## config.mk

```make
export PLATFORM = ihp-sg13g2
export DESIGN_NAME = dmem_wbuf
export DESIGN_NICKNAME = d
export VERILOG_FILES = /design/src/rtl/dmem_wbuf.sv
export SDC_FILE = /design/constraint.sdc
export NUM_CORES = 1
export LEC_CHECK = 0
export ABC_AREA = 1
export ABC_CLOCK_PERIOD_IN_PS = 1700
export BUFFER_PORTS_ARGS = -buffer_cell sg13g2_buf_2
export CAP_MARGIN = 20
export CORE_ASPECT_RATIO = 1.75
export CORE_MARGIN = 24
export CORE_UTILIZATION = 35
export CTS_CLUSTER_DIAMETER = 100
export CTS_CLUSTER_SIZE = 7
export DETAILED_ROUTE_END_ITERATION = 8
export PLACE_DENSITY_LB_ADDON = 0.08
export SLEW_MARGIN = 25
export SYNTH_ARGS = -nofsm -noshare
export SYNTH_HDL_FRONTEND = slang
export SYNTH_SLANG_ARGS = --single-unit
```

## constraint.sdc

```tcl
create_clock -name clk -period 1.7 [get_ports clk]
set_clock_uncertainty 0.05 [all_clocks]
set_input_delay 0.085 -clock clk [delete_from_list [all_inputs] [get_ports clk]]
set_output_delay 0.085 -clock clk [all_outputs]
set_load 0.1 [all_outputs]
```

## src/rtl/dmem_wbuf.sv

```systemverilog
// Data-memory port with a posted-write FIFO in front of a req/ack single-port RAM.
// Define DMEM_WBUF_FWD_EN to let loads complete from matching buffered stores.
module dmem_wbuf #(
    parameter int DEPTH = 4
) (
    input  logic        clk,
    input  logic        reset,
    input  logic        MemWrite,
    input  logic        MemRead,
    input  logic [31:0] ALUResult,
    input  logic [31:0] WriteData,
    output logic [31:0] ReadData,
    output logic        Stall,
    output logic        ram_req,
    output logic        ram_we,
    output logic [29:0] ram_addr,
    output logic [31:0] ram_wdata,
    input  logic [31:0] ram_rdata,
    input  logic        ram_ack
);

`ifdef DMEM_WBUF_FWD_EN
    localparam bit FWD_EN = 1'b1;
`else
    localparam bit FWD_EN = 1'b0;
`endif

    localparam int PW = (DEPTH > 1) ? $clog2(DEPTH) : 1;
    localparam int CW = PW + 1;

    typedef enum logic [1:0] {IDLE, WRITE, READ} state_t;

    state_t        state_q, state_d;
    logic [PW-1:0] head_q, head_d;
    logic [PW-1:0] tail_q, tail_d;
    logic [CW-1:0] count_q, count_d;
    logic          rd_valid_q, rd_valid_d;
    logic [31:0]   rd_data_q, rd_data_d;
    logic          ram_req_q, ram_req_d;
    logic          ram_we_q, ram_we_d;
    logic [29:0]   ram_addr_q, ram_addr_d;
    logic [31:0]   ram_wdata_q, ram_wdata_d;

    logic [29:0]   addr_mem [DEPTH];
    logic [31:0]   data_mem [DEPTH];

    logic          is_load, full, push, pop;
    logic          fwd_hit, load_done, need_read;
    logic [31:0]   fwd_data;
    logic          unused_bits;

    assign unused_bits = ^ALUResult[1:0];

    // A simultaneous store and load is treated as a store only.
    assign is_load = MemRead & ~MemWrite;
    assign full    = (count_q == CW'(DEPTH));
    assign push    = MemWrite & ~full;
    assign pop     = (state_q == WRITE) & ram_ack;

    always_ff @(posedge clk) begin
        if (push) begin
            addr_mem[tail_q] <= ALUResult[31:2];
            data_mem[tail_q] <= WriteData;
        end
    end

    generate
        if (FWD_EN) begin : g_fwd
            logic [DEPTH-1:0] match;
            logic [31:0]      ent_data [DEPTH];
            // Entry gi is the gi-th oldest; higher gi means younger.
            for (genvar gi = 0; gi < DEPTH; gi++) begin : g_ent
                logic [PW-1:0] idx;
                assign idx           = head_q + PW'(gi);
                assign match[gi]     = (CW'(gi) < count_q) && (addr_mem[idx] == ALUResult[31:2]);
                assign ent_data[gi]  = data_mem[idx];
            end
            always_comb begin
                fwd_hit  = 1'b0;
                fwd_data = '0;
                for (int i = 0; i < DEPTH; i++) begin
                    if (match[i]) begin
                        fwd_hit  = 1'b1;
                        fwd_data = ent_data[i];
                    end
                end
            end
        end else begin : g_nofwd
            assign fwd_hit  = 1'b0;
            assign fwd_data = '0;
        end
    endgenerate

    assign load_done = is_load & (rd_valid_q | fwd_hit);
    // Without forwarding a load may only go to RAM once every older store has landed.
    assign need_read = is_load & ~rd_valid_q & ~fwd_hit & (FWD_EN || (count_q == '0));

    always_comb begin
        Stall    = 1'b0;
        ReadData = '0;
        if (reset) begin
            Stall = (MemWrite & full) | (is_load & ~load_done);
            if (is_load & rd_valid_q) begin
                ReadData = rd_data_q;
            end else if (is_load & fwd_hit) begin
                ReadData = fwd_data;
            end
        end
    end

    always_comb begin
        state_d    = state_q;
        head_d     = head_q;
        tail_d     = tail_q;
        rd_valid_d = rd_valid_q;
        rd_data_d  = rd_data_q;
        if (push) begin
            tail_d = tail_q + 1'b1;
        end
        if (pop) begin
            head_d = head_q + 1'b1;
        end
        count_d = count_q + CW'(push) - CW'(pop);
        if (is_load & rd_valid_q) begin
            rd_valid_d = 1'b0;
        end
        case (state_q)
            IDLE: begin
                if (need_read) begin
                    state_d = READ;
                end else if (count_q != '0) begin
                    state_d = WRITE;
                end
            end
            WRITE: begin
                if (ram_ack) begin
                    state_d = IDLE;
                end
            end
            READ: begin
                if (ram_ack) begin
                    rd_data_d  = ram_rdata;
                    rd_valid_d = 1'b1;
                    state_d    = IDLE;
                end
            end
            default: state_d = IDLE;
        endcase
    end

    // RAM port outputs are registered from the next state so they are glitch-free.
    always_comb begin
        ram_req_d   = (state_d != IDLE);
        ram_we_d    = (state_d == WRITE);
        ram_addr_d  = ram_addr_q;
        ram_wdata_d = ram_wdata_q;
        if (state_d == WRITE) begin
            ram_addr_d  = addr_mem[head_d];
            ram_wdata_d = data_mem[head_d];
        end else if (state_d == READ) begin
            ram_addr_d  = ALUResult[31:2];
        end
    end

    always_ff @(posedge clk or negedge reset) begin
        if (!reset) begin
            state_q     <= IDLE;
            head_q      <= '0;
            tail_q      <= '0;
            count_q     <= '0;
            rd_valid_q  <= 1'b0;
            rd_data_q   <= '0;
            ram_req_q   <= 1'b0;
            ram_we_q    <= 1'b0;
            ram_addr_q  <= '0;
            ram_wdata_q <= '0;
        end else begin
            state_q     <= state_d;
            head_q      <= head_d;
            tail_q      <= tail_d;
            count_q     <= count_d;
            rd_valid_q  <= rd_valid_d;
            rd_data_q   <= rd_data_d;
            ram_req_q   <= ram_req_d;
            ram_we_q    <= ram_we_d;
            ram_addr_q  <= ram_addr_d;
            ram_wdata_q <= ram_wdata_d;
        end
    end

    assign ram_req   = ram_req_q;
    assign ram_we    = ram_we_q;
    assign ram_addr  = ram_addr_q;
    assign ram_wdata = ram_wdata_q;

endmodule

```

==> results of run 1 <==
[cell type report]
class	count	area share [%]
Tie cell	248	4.46
Clock buffer	65	7.30
Clock inverter	1	0.0269
Multi-Input combinational cell	1289	27.7
Inverter	141	1.91
Sequential cell	353	42.8
Timing Repair Buffer	513	15.8
[state kept, by name, summed over array words and instances, names as in the netlist]
signal / count
data_mem: 128
count_q: 3
head_q: 2
rd_data_q: 32
tail_q: 2
ram_addr: 30
ram_wdata: 32
rd_valid_q: 1
state_q: 2
ram_req: 1
addr_mem: 120
[worst max-delay path, stage by stage, from the launching register on]
cell and delay (ns):
dfrbpq_1 0.22, nand4_1 0.17, buf_2 0.16, xnor2_1 0.11
buf_2 0.20, buf_1 0.21, nand3_1 0.15, nand2_1 0.08
nand2_1 0.06, nand2_1 0.04
[layer usage]
| metal | part of all wire [%] | wire (µm) | track usage, % |
|---|---|---|---|
| Metal2 | 55 | 37400 | 18.8 |
| Metal3 | 43 | 29400 | 11.6 |
| Metal4 | 1.2 | 822 | 0 |
| Metal5 | 0 | 0 | 0 |
[stage by stage]
stage               hold WS, ns  utilization (%)  cell area [µm²]
floorplan                 0.132                -            32400
global placement          0.225             42.0            36100
detailed placement        0.229             42.0            36100
CTS                    0.000952             46.9            40300
global route            0.00858             46.9            40400
finish                   0.0429             46.9            40400
[cells in the mapped netlist, types with 10 or more instances]
cell        n
buf_1      55
mux2_1     32
buf_4      12
inv_1     139
o21ai_1   250
buf_8      10
nand3b_1   64
dfrbpq_1  353
nand2b_1  125
nand3_1   135
buf_2      53
nand2_2    11
nor2b_1    63
nor2_1     63
nand2_1   533
[power breakdown]
part	internal (mW)	switching, mW	total (mW)
combinational	4.90	8.35	13.3
clock	5.55	2.70	8.25
sequential	16.7	1.13	17.8
[how the worst max path moves through the flow]
stage | cells after the start | slack [ns] | endpoint | start
after floorplan | 13 | 0.09 | ram_wdata[7]$_DFFE_PN0P_ | state_q[0]$_DFF_PN0_
after global placement | 11 | 0.10 | ram_addr[5]$_DFFE_PN0P_ | count_q[1]$_DFF_PN0_
after detailed placement | 9 | 0.11 | ram_addr[7]$_DFFE_PN0P_ | state_q[0]$_DFF_PN0_
after CTS | 9 | 0.06 | ReadData[11] | MemRead
after global routing | 9 | 0.0007 | ram_addr[21]$_DFFE_PN0P_ | state_q[0]$_DFF_PN0_
final | 9 | 0.14 | ram_addr[27]$_DFFE_PN0P_ | state_q[0]$_DFF_PN0_
[cell families after synthesis]
family / count (synthesis) / share of synthesized area, %
xor+xnor: 6 / 0.285
mux: 32 / 1.90
flops: 353 / 56.5
buf+inv: 272 / 6.88
simple gates: 998 / 26.9
compound gates: 253 / 7.50
other cells: 1 / 0.0237
[what timing repair did]
| item | in CTS | in global routing |
|---|---|---|
| setup endpoints to repair | 0 | 47 |
| resized for setup | 0 | 6 |
| hold endpoints to repair | 186 | 0 |
| setup buffers | 0 | 4 |
| hold buffers | 77 | 0 |
==> summary.txt, run 1 <==
Status
  – Status: complete, no violations

Timing
  – Setup_tns: 0 ns
  – Worst setup margin: about 0.14 ns
  – Setup violations, final: 0
  – Fin crit share: between 90% and 100%
  – Tightest Pin Transition: a little over 0.3 ns
  – Maximum clock rate: around 640 MHz
  – RSZ-0062 raised after global routing: false
  – Max-fanout violation count: 0
  – Hold Fails Final Rpt: 0
  – Final slew viol count: 0
  – Final min period: 1.56 ns
  – Max-slew headroom: roughly 90%

Clock network
  – TritonCTS clock tree: done
  – TritonCTS Buffers: 60
  – Worst-path clk slew: 0.02 ns
  – H-tree depth: 3
  – Max clock buf depth: 3
  – Worst-Skew Late Latency: 0.28 ns
  – CTS root buffer: buf_16
  – Clock sink total: ~350

Cells and area
  – Area of the multi-input gates: ~11000 µm²
  – Antenna diode count: 0
  – Area delta synth->final: 32.0%
  – Most common cell after layout, fill and taps aside: nand2_1
  – Fillcell total: about 5100
  – Nets@finish: ~2700
  – Most frequent cells in the layout: nand2_1, dfrbpq_1, o21ai_1
  – Share of cells above drive strength 1: 13.1%
  – Storage cell area: between 15000 and 20000 µm²
  – Layout Cells excl Fill: ~2600

Place
  – Placed cells: ~2500
  – IO Port Bufs: approximately 200
  – RePlAce Congestion: about 0.56
  – Detailed placer's ending HPWL: around 52000 µm
  – Post-Place Worst Slack: 0.112 ns

Global routing
  – First-pass GRT wire length: between 100000 and 150000 µm
  – Grt ovf: 0
  – Via count of the first global-routing pass: approximately 15000
  – Largest net degree at the start of global routing: 9
  – Initial antenna violation count: 0
  – All-Layer GR Usage: 7.43%

Synth
  – Yosys reg bits: 353
  – Register area share after synthesis: a little under three fifths
  – Ys Warns: 1
  – Largest cells by area after synthesis: dfrbpq_1, nand2_1, o21ai_1, nand3_1, nand2b_1
  – Synthesized area: just over 30000 µm²
  – Mean post-synth cell area: ~16 µm²
  – Ys flop type: dfrbpq_1
  – Distinct cells, synth: 24
  – Top-area cell type share of the netlist area: between 50% and 60%
  – Post-synth top area cell: dfrbpq_1
  – Synth Instances: around 1900

Setup path
  – Setup crit end kind: flop
  – CP Max Fanout: 8
  – Data required, critical path: 1.82 ns
  – Critical Path AT: 1.68 ns
  – Reg-to-reg slack, setup: around 0.14 ns
  – Worst-case reg-to-reg path depth: 9
  – Startpoint Class: flop
  – Crit Path Category: flop to flop
  – Reg-to-Reg End: ram_addr[27]$_DFFE_PN0P_
  – R2R Path Start: state_q[0]$_DFF_PN0_

Detailed routing
  – Vias: 13900
  – Wire length per cell: ~26 µm
  – Drt first pass iters: 4
  – DRC: 0
  – Final ANT Viol Nets: 0
  – Starting DRT DRC Count: between 500 and 600
  – Vias per cell: 5.34
  – Drt total wl: 67600 µm

Pwr
  – Max VDD drop: approximately 18 mV
  – Total power: approximately 39 mW
  – Power Density: a little under 1000 nW/µm²
  – LEAKAGE: 3130 nW

Min path
  – Worst Hold Endpoint: addr_mem[1][0]$_DFFE_PP_
  – Worst Hold Depth: 3
  – Hold Crit Start: ALUResult[2]
  – Hold crit path type: primary input to flop

Flow run
  – Number of max-cap violations: 0

Floorplan
  – Die width: approximately 270 µm
  – Die ar.: approximately 120000 µm²
  – Die Y: 439 µm
  – I/O pin total: about 200
  – Initial Util: ~36%
  – Core ar.: around 86000 µm²
  – Tap cells: 0
  – # rows: about 100
(Power assumes the default switching activity.)
==> run 2, diff against run 1 <==
CORE_ASPECT_RATIO = unset   (was 1.75)
CTS_BUF_LIST = sg13g2_buf_16   (was unset)
==> run 2 against run 1 <==
Effect of this change: final cell count grew 0.50%; sequential power is essentially flat; first-iteration DRC count decreased by 13%; die area fell by 0.94%; combinational power about the same; core utilization rose by 0.34 points; global-route usage shrank 0.081 points; worst hold slack lost 0.0018 ns; routed wire length is 1.3% lower; register-to-register slack better by 0.05 ns; highest routed layer is now Metal5; sequential share of layout area fell by 0.24 points; critical path type unchanged.
==> summary.txt, run 2 (synthesis gave the netlist of run 1 again) <==
Detailed routing
  – Vias: 13800 (-0.90%)
  – Starting DRT DRC Count: 446 (-13%)
  – Vias per cell: 5.26 (-1.4%)
  – Final ANT Viol Nets: 0 (unchanged)
  – Wire length per cell: 25.5 µm (-1.7%)
  – Drt total wl: 66800 µm (-1.3%)
  – Metal2 WL: 35400 µm (-5.6%)
  – Metal4 wire length: 516 µm (-37%)
  – Drt first pass iters: 4 (unchanged)
  – DRC: 0 (unchanged)
  – Detail Route Metal3 WL: 30900 µm (+5.2%)

Setup path
  – Data required, critical path: 1.82 ns (about the same)
  – Startpoint Class: flop
  – Critical Path AT: 1.64 ns (-0.04 ns)
  – Crit Path Category: flop to flop
  – CP Max Fanout: 8 (unchanged)
  – Setup crit end kind: flop
  – Worst-case reg-to-reg path depth: 11 (+2)

Min path
  – Worst Hold Depth: 3 (unchanged)
  – Hold crit path type: primary input to flop

Timing
  – Setup_tns: 0 ns (unchanged)
  – Hold WS: 0.0412 ns (-0.00176 ns)
  – Hold Fails Final Rpt: 0 (unchanged)
  – Final min period: 1.51 ns (-0.0508 ns)
  – Final slew viol count: 0 (unchanged)
  – Tightest Pin Transition: 0.295 ns (-0.00834 ns)
  – Maximum clock rate: 661 MHz (+3.4%)
  – Setup violations, final: 0 (unchanged)
  – Fin crit share: 89.0% (-3.0 points)
  – Max-fanout violation count: 0 (unchanged)
  – Max-slew headroom: 88.2% (+0.33 points)

Cells and area
  – Most frequent cells in the layout: nand2_1, dfrbpq_1, o21ai_1
  – Area delta synth->final: 32.8%
  – Max FFs per register: 128 (unchanged)
  – Most common cell after layout, fill and taps aside: nand2_1
  – Most flops, register: data_mem
  – Share of cells above drive strength 1: 13.1% (+0.050 points)
  – Largest registers: data_mem x128, addr_mem x120
  – Layout Utilization: 47.3% (+0.34 points)
  – Antenna diode count: 0 (unchanged)
  – Nets@finish: 2720 (+0.48%)

Status
  – Status: complete, no violations

Pwr
  – Total power: 39.6 mW (+0.55%)
  – LEAKAGE: 3120 nW (-0.61%)
  – Max VDD drop: 26.5 mV (+45%)
  – Power Density: 973 nW/µm² (about the same)

Floorplan
  – Die width: 344 µm (+27%)
  – Die Y: 344 µm (-22%)
  – I/O pin total: 198 (unchanged)
  – Initial Util: 35.6% (+0.056 points)
  – Die ar.: 118000 µm² (-0.94%)
  – Tap cells: 0 (unchanged)
  – Core ar.: 85900 µm² (-0.16%)
  – # rows: 77 (-25%)

Place
  – Detailed placer's ending HPWL: 51200 µm (-2.2%)
  – IO Port Bufs: 195 (unchanged)
  – RePlAce Congestion: 0.557 (-0.32%)

Clock network
  – Worst-path clk slew: 0.02 ns (about the same)
  – TritonCTS Buffers: 60 (unchanged)
  – Worst-Skew Late Latency: 0.29 ns (about the same)
  – Max clock buf depth: 3 (unchanged)
  – TritonCTS clock tree: done
  – H-tree depth: 3 (unchanged)
  – Clock sink total: 353 (unchanged)
  – CTS root buffer: buf_16

Global routing
  – Largest net degree at the start of global routing: 9 (unchanged)
  – Via count of the first global-routing pass: 14800 (+1.5%)
  – First-pass GRT wire length: 102000 µm (-0.43%)
  – Grt ovf: 0 (unchanged)
  – All-Layer GR Usage: 7.35% (-0.081 points)
  – Initial antenna violation count: 0 (unchanged)

Flow run
  – Number of max-cap violations: 0 (unchanged)
==> run 2: cell count changes in the layout (fill, tap and decap cells not counted), sizes merged <==
cell,before,now
buf,501,506
dlygate4sd3,77,85
==> run 2: routing by layer <==
metal / up-vias / share of wire (%) / GRT usage [%]
Metal1: 7542 / - / -
Metal5: - / 0.0075 / 0
Metal3: 84 / 46 / 12.5
Metal4: 2 / 0.77 / 0
Metal2: 6176 / 53 / 17.3
==> run 2: cell type report <==
cell class	count	area [µm²]
inverter	141	771
fill	5094	45300
timing repair buffer	526	6610
tie	248	1800
clock inverter	1	10.9
clock buffer	65	2950
multi-input combinational	1289	11200
sequential	353	17300
==> run 2: report_power, final <==
| group | total, mW | internal (mW) | switching [mW] |
|---|---|---|---|
| Clock | 8.26 | 5.55 | 2.70 |
| Sequential | 17.8 | 16.7 | 1.10 |
| Combinational | 13.5 | 5.15 | 8.34 |
==> run 2: worst paths after layout <==
| kind | startpoint | endpoint | slack [ns] |
|---|---|---|---|
| setup / recovery | state_q[0]$_DFF_PN0_ | ram_wdata[0]$_DFFE_PN0P_ | 0.19 |
| hold / removal | ALUResult[28] | addr_mem[0][26]$_DFFE_PP_ | 0.04 |
| setup reg to reg | state_q[0]$_DFF_PN0_ | ram_wdata[0]$_DFFE_PN0P_ | 0.19 |
| hold reg to reg | addr_mem[1][1]$_DFFE_PP_ | addr_mem[1][1]$_DFFE_PP_ | 0.23 |
| max in group asynchronous | reset | rd_data_q[9]$_DFFE_PN0P_ | 0.77 |
| min in group asynchronous | reset | head_q[1]$_DFF_PN0_ | 0.11 |
==> run 2: timing repair <==
item	4_1_cts	5_1_grt
hold buffers	85	0
endpoints found under the setup margin	17	20
resized for setup	1	1
setup buffers	0	2
hold endpoints to repair	227	0
pin swaps	0	1
gates cloned	0	0
==> run 2: critical path: stages (launching register included) <==
cell and delay (ns):
dfrbpq_1 0.24, nand3_1 0.12, buf_2 0.11, nand2_2 0.11, nand2_2 0.11, buf_8 0.11, buf_1 0.17, nand2b_1 0.08
nand3_1 0.10, nand2_1 0.08, nand2_1 0.07, nand2_1 0.04
==> run 2: stage by stage <==
| stage | std cells | instance area, µm² | worst slack (ns) |
|---|---|---|---|
| 2_1_floorplan | 2162 | 32400 | 0.0900 |
| 3_3_place_gp | 2469 | 36300 | 0.0961 |
| 6_report | 2623 | 40600 | 0.188 |
| 3_5_place_dp | 2470 | 36300 | -0.122 |
| 4_1_cts | 2621 | 40600 | 0.0177 |
| 5_1_grt | 2623 | 40600 | -0.0155 |
